==> src/rtl/terminal_inject_arbiter_pkg.sv <==
// Shared types and sizing helpers for the terminal inject arbiter.
// Widths are functions because N_REQ and BURST are per-instance parameters.
package inject_arb_pkg;

    typedef enum logic [0:0] {
        IDLE  = 1'b0,
        OFFER = 1'b1
    } arb_state_e;

    localparam int PKT_CNT_W = 16;

    function automatic int id_w(input int n_req);
        return (n_req < 2) ? 1 : $clog2(n_req);
    endfunction

    function automatic int bcnt_w(input int burst);
        return $clog2(burst + 1);
    endfunction

endpackage

==> src/rtl/terminal_inject_arbiter_rr_pick.sv <==
// Combinational round-robin search: first eligible index after i_last, wrapping.
// With i_excl set, i_last itself is never returned.
module rr_pick #(
    parameter int N_REQ = 4,
    parameter int ID_W  = 2
) (
    input  logic [N_REQ-1:0] i_elig,
    input  logic [ID_W-1:0]  i_last,
    input  logic             i_excl,
    output logic             o_found,
    output logic [ID_W-1:0]  o_idx
);

    always_comb begin
        int          v_cand;
        logic [ID_W-1:0] v_idx;
        o_found = 1'b0;
        o_idx   = '0;
        v_cand  = 0;
        v_idx   = '0;
        // offset N_REQ lands back on i_last, which is the lowest priority
        for (int off = 1; off <= N_REQ; off++) begin
            v_cand = int'(i_last) + off;
            if (v_cand >= N_REQ) begin
                v_cand = v_cand - N_REQ;
            end
            v_idx = ID_W'(v_cand);
            if (!o_found && i_elig[v_idx] && !(i_excl && off == N_REQ)) begin
                o_found = 1'b1;
                o_idx   = v_idx;
            end
        end
    end

endmodule

==> src/rtl/terminal_inject_arbiter.sv <==
// Round-robin arbiter with per-grant burst quota feeding one router terminal port.
// A one-entry hold register is refilled in the same cycle the router pops it.
module terminal_inject_arbiter
    import inject_arb_pkg::*;
#(
    parameter int N_REQ     = 4,
    parameter int PAKG_SIZE = 32,
    parameter int BURST     = 2
) (
    input  logic                       clk_i,
    input  logic                       rst_i,
    input  logic [N_REQ-1:0]           req_pndng_i,
    input  logic [N_REQ*PAKG_SIZE-1:0] req_data_i,
    input  logic [N_REQ-1:0]           req_mask_i,
    output logic [N_REQ-1:0]           req_pop_o,
    output logic                       pndng_o,
    output logic [PAKG_SIZE-1:0]       data_o,
    input  logic                       popin_i,
    output logic [id_w(N_REQ)-1:0]     gnt_id_o,
    output logic [PKT_CNT_W-1:0]       pkt_cnt_o
);

    localparam int ID_W   = id_w(N_REQ);
    localparam int BCNT_W = bcnt_w(BURST);
    localparam logic [BCNT_W-1:0] BURST_V  = BCNT_W'(BURST);
    localparam logic [BCNT_W-1:0] BCNT_ONE = BCNT_W'(1);
    localparam logic [ID_W-1:0]   LAST_RST = ID_W'(N_REQ - 1);

    arb_state_e           r_state;
    logic [PAKG_SIZE-1:0] r_hold;
    logic [ID_W-1:0]      r_gnt;
    logic [ID_W-1:0]      r_last;
    logic [BCNT_W-1:0]    r_burst;
    logic [PKT_CNT_W-1:0] r_cnt;

    logic [N_REQ-1:0]     w_elig;
    logic                 w_offer;
    logic                 w_found;
    logic [ID_W-1:0]      w_rr_idx;
    logic                 w_last_elig;
    logic                 w_pop_en;
    logic [ID_W-1:0]      w_sel;
    logic [BCNT_W-1:0]    w_next_burst;
    logic [PAKG_SIZE-1:0] w_sel_data;
    logic                 w_consume;

    assign w_elig      = req_pndng_i & req_mask_i;
    assign w_offer     = (r_state == OFFER);
    assign w_last_elig = w_elig[r_last];
    assign w_consume   = w_offer & popin_i;

    // While offering, the search skips the current owner so a competitor wins once the quota is spent
    rr_pick #(
        .N_REQ (N_REQ),
        .ID_W  (ID_W)
    ) u_rr_pick (
        .i_elig  (w_elig),
        .i_last  (r_last),
        .i_excl  (w_offer),
        .o_found (w_found),
        .o_idx   (w_rr_idx)
    );

    always_comb begin
        w_pop_en     = 1'b0;
        w_sel        = w_rr_idx;
        w_next_burst = BCNT_ONE;
        if (!w_offer) begin
            w_pop_en = w_found;
        end else if (popin_i) begin
            if (r_burst < BURST_V && w_last_elig) begin
                w_pop_en     = 1'b1;
                w_sel        = r_last;
                w_next_burst = r_burst + BCNT_ONE;
            end else if (w_found) begin
                w_pop_en = 1'b1;
            end else if (w_last_elig) begin
                // sole eligible requester: quota restarts, nobody is starved
                w_pop_en = 1'b1;
                w_sel    = r_last;
            end
        end
    end

    always_comb begin
        w_sel_data = '0;
        for (int k = 0; k < N_REQ; k++) begin
            if (w_sel == ID_W'(k)) begin
                w_sel_data = req_data_i[k*PAKG_SIZE +: PAKG_SIZE];
            end
        end
    end

    always_comb begin
        req_pop_o = '0;
        if (w_pop_en && rst_i) begin
            req_pop_o[w_sel] = 1'b1;
        end
    end

    always_ff @(posedge clk_i) begin
        if (!rst_i) begin
            r_state <= IDLE;
            r_hold  <= '0;
            r_gnt   <= '0;
            r_last  <= LAST_RST;
            r_burst <= '0;
            r_cnt   <= '0;
        end else begin
            if (w_consume) begin
                r_cnt <= r_cnt + 1'b1;
            end
            if (w_pop_en) begin
                r_state <= OFFER;
                r_hold  <= w_sel_data;
                r_gnt   <= w_sel;
                r_last  <= w_sel;
                r_burst <= w_next_burst;
            end else if (w_consume) begin
                r_state <= IDLE;
            end
        end
    end

    assign pndng_o   = w_offer;
    assign data_o    = r_hold;
    assign gnt_id_o  = r_gnt;
    assign pkt_cnt_o = r_cnt;

endmodule

==> config.mk <==
export PLATFORM = asap7
export DESIGN_NAME = terminal_inject_arbiter
export DESIGN_NICKNAME = d
export VERILOG_FILES = /design/src/rtl/terminal_inject_arbiter_pkg.sv /design/src/rtl/terminal_inject_arbiter_rr_pick.sv /design/src/rtl/terminal_inject_arbiter.sv
export SDC_FILE = /design/constraint.sdc
export NUM_CORES = 1
export LEC_CHECK = 0
export BUFFER_PORTS_ARGS = -buffer_cell BUFx2_ASAP7_75t_R
export CORE_MARGIN = 2
export CORE_UTILIZATION = 37
export CORNER = BC
export DETAILED_ROUTE_END_ITERATION = 16
export PLACE_DENSITY = 0.66
export SETUP_SLACK_MARGIN = 40.0
export SYNTH_ARGS = -nofsm -noshare
export SYNTH_HDL_FRONTEND = slang
export SYNTH_SLANG_ARGS = --single-unit
==> constraint.sdc <==
# times in ps, capacitances in fF
create_clock -name clk_i -period 250 [get_ports clk_i]
set_input_delay 0 -clock clk_i [delete_from_list [all_inputs] [get_ports clk_i]]
set_output_delay 0 -clock clk_i [all_outputs]
set_load 5 [all_outputs]
==> impl_metrics.json, run 1 <==
{
  "drive_above_1_share_pct": 65.2,
  "grt_pass1_wl_um": 3210,
  "path_buf_inv": 4,
  "worstMarginPinSlew_ps": 94.9,
  "fillCellCount": 755,
  "slew_viol_final": 0,
  "p_leak_nw": 60.6,
  "ys_seq_area_share_pct": 28.1,
  "cts_buffers": 5,
  "die_x_um": 16.4,
  "synthArstFlopShare_pct": 0,
  "routed_via_density": 6.70,
  "ys_seq_elements": 55,
  "cts.root.buffer_cell": "BUFx4",
  "critPathMaxFanout": 5,
  "area_delta_synth_final_pct": 58.8,
  "clock_latency_ps": 46,
  "fin_area_sq_um": 90.7,
  "crit_arrival_ps": 294,
  "num_vias": 6337,
  "fin_util_pct": 60.4,
  "post-route-period-util_pct": 117,
  "grt.total_usage_pct": 9.41,
  "hpwl_um": 1490,
  "critical_path_required_ps": 250,
  "grt_pass1_vias": 6134,
  "drv_cap": 0,
  "fin_worst_skew_ps": 3.43,
  "syn_area_sq_um": 57.1,
  "synth_top_cell_by_area": "DFFHQNx1",
  "critPathTopFamily": "simple AND/OR/NAND/NOR gates",
  "grt_overflow": 0,
  "ys_warn_count": 1,
  "first_pass_iters": 4,
  "tns_ps": -1047,
  "cts_tree": "done",
  "portBuffers": 193,
  "stdcell_count": 946,
  "synth_top_area_share_pct": 28.1,
  "dpl-instance-area_sq_um": 74.9,
  "vdd_drop_max_mv": 4.97,
  "antenna_cells": 0,
  "ios": 194,
  "yosys-top-cells-count": "AND3x1 (79), INVx1 (60), DFFHQNx1 (55)",
  "gp_congestion": 0.599,
  "syn_area_per_cell_sq_um": 0.118,
  "synth_ff_type": "DFFHQNx1",
  "hold_path_class": "in -> reg",
  "cts_buffer_depth": 2,
  "start_kind": "flip-flop",
  "slowest_delay_ps": 51,
  "syn_inst": 486,
  "crit_chain": "BUFx3 -> AND4x1 -> OR4x1 -> AO21x2 -> OA31x2 -> BUFx12f -> AND2x4 -> OR3x1 -> INVx2 -> BUFx6f",
  "wl_um": 2160,
  "drc": 0,
  "coreArea_sq_um": 150,
  "finalHoldViolCount": 0,
  "max_freq_mhz": 3410,
  "dp.cells": 766,
  "layout_min_cycle_time_ps": 294,
  "grt_max_degree": 43,
  "holdWs_ps": 1.69,
  "yosysUniqueCellTypes": 33,
  "cts.sinks": 55,
  "start_util_pct": 38.0,
  "layout.nets": 994,
  "violations": "setup timing",
  "slew_headroom_pct": 70.3,
  "synthesis.nets": 625,
  "worst_slack_ps": -43.5,
  "htree_num_levels": 2,
  "netlist_top_cells_area": "DFFHQNx1 (28%), AND3x1 (12%), AO211x2 (8.6%)",
  "die_area_sq_um": 270,
  "end_kind": "primary output",
  "wire_per_inst_um": 2.29,
  "row_count": 45,
  "cpMaxStageDelayCell": "DFFHQNx2",
  "grt_setup_unrepaired": "true",
  "status": "finished, violations left",
  "antenna_left": 0,
  "p_per_area_nw_per_um2": 15900,
  "drt_iter0_drc": 156,
  "synth_most_common_cell": "AND3x1",
  "path_class": "reg -> out",
  "clk_pin_slew_worst_paths_ps": 23,
  "fp.dieH_um": 16.4,
  "setup_viol": 37
}
-- layout make-up --
type | instances | area (sq um) | area share (%)
timing repair buffer | 402 | 32.5 | 35.9
clock buffer | 7 | 0.860 | 0.948
tap | 90 | 2.62 | 2.89
inverter | 60 | 2.70 | 2.97
sequential | 55 | 16.1 | 17.7
clock inverter | 1 | 0.0729 | 0.0804
multi-input combinational | 331 | 35.9 | 39.5
-- repair_timing --
item / 4_1_cts / 5_1_grt
gates cloned: 3 / 0
hold buffers: 145 / 0
pin swaps: 24 / 7
setup buffers: 21 / 3
endpoints found under the hold margin: 41 / 0
gates resized for setup: 34 / 7
setup endpoints to repair: 45 / 46
-- placed cells by master, fill, tap and decap left out, types with 2 or more instances in the layout --
cell type	n
BUFx2	335
AND3x1	79
INVx1	56
DFFHQNx1	54
AO21x1	51
OA21x2	41
BUFx3	40
OA211x2	37
AO211x2	21
BUFx6f	20
AND2x2	17
NAND2x1	16
OR3x1	14
AND4x1	7
OAI21x1	6
BUFx12f	6
AOI21x1	5
BUFx4	5
OR4x1	4
INVx2	3
AO21x2	3
NAND2x2	3
OR2x6	3
AND2x4	3
XNOR2x2	3
OR3x2	3
INVx3	2
NOR2x1	2
OR4x2	2
OR3x4	2
BUFx4f	2
-- metal layers --
metal,track usage (%),wire (um),up-vias
M1,-,-,2452
M2,19.5,740,3258
M3,18.7,984,493
M4,2.87,247,130
M5,4.64,187,2
M6,0,0,2
M7,0.149,4,-
-- per-stage QoR --
stage	total power, mW	setup slack [ps]
2_1_floorplan	0.948	-18.4
3_3_place_gp	1.10	-17.7
3_5_place_dp	1.11	-22.8
4_1_cts	1.43	-43.3
5_1_grt	1.49	-53.4
6_report	1.45	-43.5
-- tightest hold or removal path, delay by kind of cell --
| kind | cells | cell delay [ps] |
|---|---|---|
| AOI/OAI and AO/OA | 2 | 28 |
| and+or+nand+nor | 1 | 9 |
| buffers and inverters | 1 | 10 |
-- state kept, by name (all words and copies together) (netlist names) --
name and flops:
data_o 32, gnt_id_o 2, pkt_cnt_o 16, pndng_o 1, r_burst 2, r_last 2
-- cell families after synthesis --
kind of cell / after synthesis / share of synthesized area [%]
xor gates and xnor gates: 4 / 1.15
DFF: 55 / 28.1
AOI/OAI and AO/OA: 168 / 35.3
and+or+nand+nor: 159 / 25.4
buffers and inverters: 100 / 10.1
-- where the power goes --
group          switching (mW)  internal [mW]
logic                   0.390          0.444
clock network           0.115         0.0874
registers              0.0146          0.395
total                   0.519          0.926
-- path summary, 6_finish.rpt --
check | startpoint | end | slack (ps) | cells after the start
hold reg to reg | gnt_id_o[0] | gnt_id_o[0] | 43 | 1
setup reg to reg | r_last[1] | data_o[28] | -35 | 11
setup / recovery | r_last[1] | req_pop_o[0] | -44 | 10
hold / removal | req_data_i[50] | data_o[18] | 2 | 4
Power figures use the tool's default switching activity.
==> run 2: changes to the inputs <==
--- a/config.mk
+++ b/config.mk
@@ -7,10 +7,10 @@
 export LEC_CHECK = 0
 export BUFFER_PORTS_ARGS = -buffer_cell BUFx2_ASAP7_75t_R
 export CORE_MARGIN = 2
-export CORE_UTILIZATION = 37
+export CORE_UTILIZATION = 40
 export CORNER = BC
 export DETAILED_ROUTE_END_ITERATION = 16
-export PLACE_DENSITY = 0.66
+export PLACE_DENSITY = 0.71
 export SETUP_SLACK_MARGIN = 40.0
 export SYNTH_ARGS = -nofsm -noshare
 export SYNTH_HDL_FRONTEND = slang
==> run 2 against run 1 <==
  * The flow still finishes with violations (setup timing)
  * Flip-flop and latch count unchanged
  * Clock skew up 0.10 ps
  * Maximum frequency up 0.38%
  * Combinational power up 3.5%
  * Critical path type unchanged
  * Setup slack better by 1.1 ps
  * Via count up 1.7%
  * Power up 4.1%
  * Design area up 1.5%
  * Critical path depth unchanged
  * Register-to-register slack worse by 6 ps
  * Sequential power about the same
==> impl_metrics.json, run 2 (synthesis gave the netlist of run 1 again) <==
{
  "num_vias": 6442,
  "crit_chain": "BUFx6f -> AND4x1 -> OR4x1 -> AO21x2 -> OA31x2 -> BUFx6f -> AND2x4 -> OR3x1 -> INVx2 -> BUFx6f",
  "violations": "setup timing",
  "gp_congestion": 0.596,
  "stdcell_count": 953,
  "wire_per_inst_um": 2.28,
  "p_per_area_nw_per_um2": 16300,
  "start_util_pct": 41.4,
  "fp.dieH_um": 16.0,
  "vdd_drop_max_mv": 6.68,
  "drt_iter0_drc": 213,
  "finalHoldViolCount": 0,
  "drv_cap": 0,
  "cts.root.buffer_cell": "BUFx4",
  "top_layer": "M7",
  "largest_register_ffs": 32,
  "drive_above_1_share_pct": 65.9,
  "htree_num_levels": 2,
  "wl_m2_um": 683,
  "dp_slack_ps": -17.9,
  "setup_viol": 39,
  "cpMaxStageDelayCell": "DFFHQNx2",
  "layout_commonest_cell": "BUFx2",
  "first_pass_iters": 4,
  "worst_slack_ps": -42.4,
  "area_delta_synth_final_pct": 61.2,
  "clk_pin_slew_worst_paths_ps": 24,
  "end_kind": "primary output",
  "path_class": "reg -> out",
  "ios": 194,
  "p_leak_nw": 61.9,
  "antenna_left": 0,
  "coreArea_sq_um": 138,
  "portBuffers": 193,
  "hold_path_class": "in -> reg",
  "cts_buffer_depth": 2,
  "die_area_sq_um": 254,
  "grt.total_usage_pct": 9.90,
  "grt_pass1_wl_um": 3180,
  "wl_m3_um": 976,
  "cpMostUsedCell": "BUFx6f",
  "slowest_delay_ps": 56,
  "grt_max_degree": 37,
  "start_kind": "flip-flop",
  "row_count": 43,
  "grt_pass1_vias": 6085,
  "slew_headroom_pct": 71.7,
  "hpwl_um": 1450,
  "max_freq_mhz": 3420,
  "layout_min_cycle_time_ps": 292,
  "routed_via_density": 6.76,
  "slew_viol_final": 0,
  "tns_ps": -1158,
  "drc": 0,
  "dr_wl_m4_um": 286,
  "die_x_um": 16.0,
  "critPathMaxFanout": 6,
  "critical_path_required_ps": 250,
  "final_cell_mix": "BUFx2 (341), AND3x1 (79), INVx1 (56), DFFHQNx1 (54), AO21x1 (52)",
  "cts_buffers": 5,
  "fin_worst_skew_ps": 3.53,
  "clock_latency_ps": 47,
  "worstMarginPinSlew_ps": 90.6,
  "post-route-period-util_pct": 117,
  "grt_setup_unrepaired": "true",
  "status": "finished, violations left",
  "cts_tree": "done",
  "layout.nets": 1005,
  "crit_arrival_ps": 292,
  "antenna_cells": 0,
  "cts.sinks": 55,
  "wl_um": 2170,
  "dp.cells": 766,
  "grt_overflow": 0
}
-- run 2: changes by cell type in the layout (fill, tap and decap cells not counted), moves of 2 or more --
cell | before | now
BUFx4 | 5 | 8
NAND2x2 | 3 | 6
INVx5 | 0 | 2
BUFx2 | 335 | 341
BUFx6f | 20 | 23
NAND2x1 | 16 | 13
-- run 2: per-layer routing --
layer / up-vias / global-route usage, %
M1: 2474 / -
M2: 3224 / 19.9
M3: 581 / 19.4
M4: 155 / 3.46
M5: 4 / 5.37
M6: 4 / 0.0245
M7: - / 0.366
-- run 2: worst paths after layout --
kind	startpoint	end	slack, ps	depth (start not counted)
max	r_last[1]	req_pop_o[0]	-42	10
min	rst_i	r_last[0]	0.3	3
max reg2reg	r_last[0]	data_o[13]	-42	12
min reg2reg	gnt_id_o[0]	gnt_id_o[0]	42	1
-- run 2: final cells by class --
type                    count  area, sq um
repair buffers            413         33.6
fillers                   670         45.9
multi-input cells         331         36.0
clock inverters             2        0.204
flip-flops and latches     55         16.1
well taps                  86         2.51
clock buffers               6        0.948
inverters                  60         2.70
-- run 2: power by group --
| group | internal (mW) | switching, mW |
|---|---|---|
| logic | 0.465 | 0.398 |
| clock network | 0.109 | 0.123 |
| registers | 0.395 | 0.0148 |
| total | 0.968 | 0.536 |
-- run 2: timing repair --
item,4_1_cts,5_1_grt
setup endpoints to repair,44,46
setup buffers,16,5
hold buffers,149,0
hold endpoints to repair,52,0
gates cloned,4,5
pin swaps,13,8
gates resized for setup,45,13
-- run 2: worst max-delay path: cells and delay by family (launching register included) --
family,cells,cell delay (ps)
DFF,1,56
and+or+nand+nor,4,80
buffers and inverters,4,56
AOI/OAI and AO/OA,2,50
-- run 2: through the flow --
step	hold slack (ps)	instance area [sq um]	total power, mW	util [%]
after floorplan	13.5	57.7	0.948	-
after global placement	35.0	75.0	1.09	54.4
after detailed placement	35.1	75.0	1.10	54.4
after CTS	0.0664	90.5	1.46	65.6
after global routing	0.0699	92.1	1.55	66.7
final	0.345	92.1	1.50	66.7
==> run 3: changes to the inputs <==
--- a/config.mk
+++ b/config.mk
@@ -9,9 +9,11 @@
 export CORE_MARGIN = 2
 export CORE_UTILIZATION = 40
 export CORNER = BC
+export CTS_CLUSTER_DIAMETER = 40
 export DETAILED_ROUTE_END_ITERATION = 16
 export PLACE_DENSITY = 0.71
 export SETUP_SLACK_MARGIN = 40.0
+export SKIP_CTS_REPAIR_TIMING = 1
 export SYNTH_ARGS = -nofsm -noshare
 export SYNTH_HDL_FRONTEND = slang
 export SYNTH_SLANG_ARGS = --single-unit
==> run 3 against run 2 <==
  * The run still ends with setup timing unresolved
  * Setup slack lost 5.9 ps
  * Routed wire length grew 1.8%
  * Sequential share of layout area is essentially flat
  * Power is essentially flat
  * Critical endpoint unchanged
  * Count of clock-buffer cells in the layout is the same
  * Critical path depth grew 1
  * Register-to-register slack is essentially flat
  * Global-route usage shrank 1.6 points
  * Clock power is essentially flat
  * Via count grew 2.1%
  * Die area is the same
==> impl_metrics.json, run 3 (synthesis gave the netlist of run 1 again) <==
{
  "dpl-instance-area_sq_um": 75.0,
  "die_area_sq_um": 254,
  "r2r-start": "r_last[0]",
  "row_count": 43,
  "antenna_left": 0,
  "coreArea_sq_um": 138,
  "fillCellCount": 676,
  "slew_headroom_pct": 66.0,
  "grt_pass1_wl_um": 2670,
  "rrSetupSlack_ps": -41,
  "pwr-share-clk_pct": 15.4,
  "slew_viol_final": 0,
  "finalHoldViolCount": 0,
  "min_from": "req_data_i[118]",
  "ios": 194,
  "grt.total_usage_pct": 8.27,
  "gp_congestion": 0.596,
  "path_class": "reg -> out",
  "holdPathEnd": "data_o[22]",
  "routed_via_density": 6.87,
  "p_leak_nw": 61.9,
  "cts_buffers": 5,
  "hold_path_class": "in -> reg",
  "rr_endpoint": "data_o[28]",
  "wl_m2_um": 698,
  "p_per_area_nw_per_um2": 16300,
  "grt_max_degree": 37,
  "setup_viol": 38,
  "cts.root.buffer_cell": "BUFx4",
  "worstMarginPinSlew_ps": 109,
  "worst_slack_ps": -48.4,
  "first_pass_iters": 4,
  "largest_register_ffs": 32,
  "vdd_drop_max_mv": 6.85,
  "drt_iter0_drc": 196,
  "swShare_pct": 35.9,
  "holdWs_ps": 0.606,
  "antenna_cells": 0,
  "ff2ff_path_depth": 13,
  "violations": "setup timing",
  "status": "finished, violations left",
  "wl_um": 2210,
  "power_mw": 1.50,
  "cts.sinks": 55,
  "dr_wl_m4_um": 292,
  "drive_above_1_share_pct": 65.8,
  "wire_per_inst_um": 2.31,
  "portBuffers": 193,
  "fin_area_sq_um": 91.9,
  "grt_overflow": 0,
  "start_kind": "flip-flop",
  "critical_path_required_ps": 250,
  "start_util_pct": 41.4,
  "layout_commonest_cell": "BUFx2",
  "clock_latency_ps": 47,
  "end_kind": "primary output",
  "regArea_sq_um": 16.1,
  "cts_tree": "done",
  "final_cell_mix": "BUFx2 (337), AND3x1 (78), INVx1 (57), DFFHQNx1 (54), AO21x1 (51)",
  "clk_pin_slew_worst_paths_ps": 24,
  "hpwl_um": 1450,
  "grt_setup_unrepaired": "true",
  "die_x_um": 16.0,
  "pwr-share-comb_pct": 57.3,
  "multi_input_comb_area_sq_um": 36.2,
  "layout.nets": 1009,
  "p_sw_mw": 0.539,
  "hold_depth": 4,
  "wl_m3_um": 994,
  "pwr-share-seq_pct": 27.3,
  "layout_min_cycle_time_ps": 298,
  "fin_worst_skew_ps": 3.28,
  "cts_buffer_depth": 2,
  "internal_power_mw": 0.963,
  "drc": 0,
  "fin_util_pct": 66.6,
  "drv_cap": 0,
  "grt_pass1_vias": 5098,
  "critPathMaxFanout": 6,
  "crit_arrival_ps": 298,
  "area_delta_synth_final_pct": 60.9,
  "fp.dieH_um": 16.0,
  "post-route-period-util_pct": 119,
  "htree_num_levels": 2,
  "num_vias": 6576,
  "max_freq_mhz": 3350
}
-- run 3: worst max path at each step --
stage | slack, ps | start | cells past startpoint | end
floorplan | -18 | pkt_cnt_o[2] | 8 | pkt_cnt_o[15]
global placement | -14 | r_last[1] | 9 | data_o[5]
detailed placement | -18 | r_last[1] | 9 | data_o[20]
CTS | -68 | r_last[1] | 10 | req_pop_o[0]
global route | -56 | r_last[0] | 11 | req_pop_o[0]
finish | -48 | r_last[0] | 11 | req_pop_o[0]
-- run 3: power groups by stage --
stage	sequential, mW	combinational (mW)	clock (mW)
floorplan	0.420	0.528	0
global placement	0.422	0.673	0
detailed placement	0.422	0.678	0
CTS	0.409	0.680	0.234
global route	0.412	0.887	0.243
finish	0.410	0.861	0.232
-- run 3: layout make-up --
cell class | instances | share of cell area, %
clock buffers | 6 | 1.03
inverters | 60 | 2.90
repair buffers | 416 | 36.2
well taps | 86 | 2.73
multi-input cells | 332 | 39.4
clock inverters | 2 | 0.222
flip-flops and latches | 55 | 17.5
-- run 3: critical path: stages (launching register included) --
cell      delay, ps
DFFHQNx1         44
BUFx6f           19
AND3x4           19
AO211x2          15
OA211x2          26
AO21x2           24
OA31x2           26
BUFx6f           18
AND2x4           15
OR3x1            21
INVx2             7
BUFx6f           13
-- run 3: metrics by stage --
stage | cells | setup TNS (ps) | worst slack [ps]
final | 957 | -933 | -48.4
after global routing | 957 | -1178 | -56.4
after CTS | 774 | -645 | -68.2
after detailed placement | 766 | -523 | -17.9
after global placement | 766 | -410 | -14.5
after floorplan | 486 | -501 | -18.4
-- run 3: routing by layer --
layer / share of wire (%) / GRT usage [%]
M6: 0 / 0
M5: 10 / 4.65
M4: 13 / 3.54
M3: 45 / 15.0
M7: 0 / 0
M2: 32 / 17.6
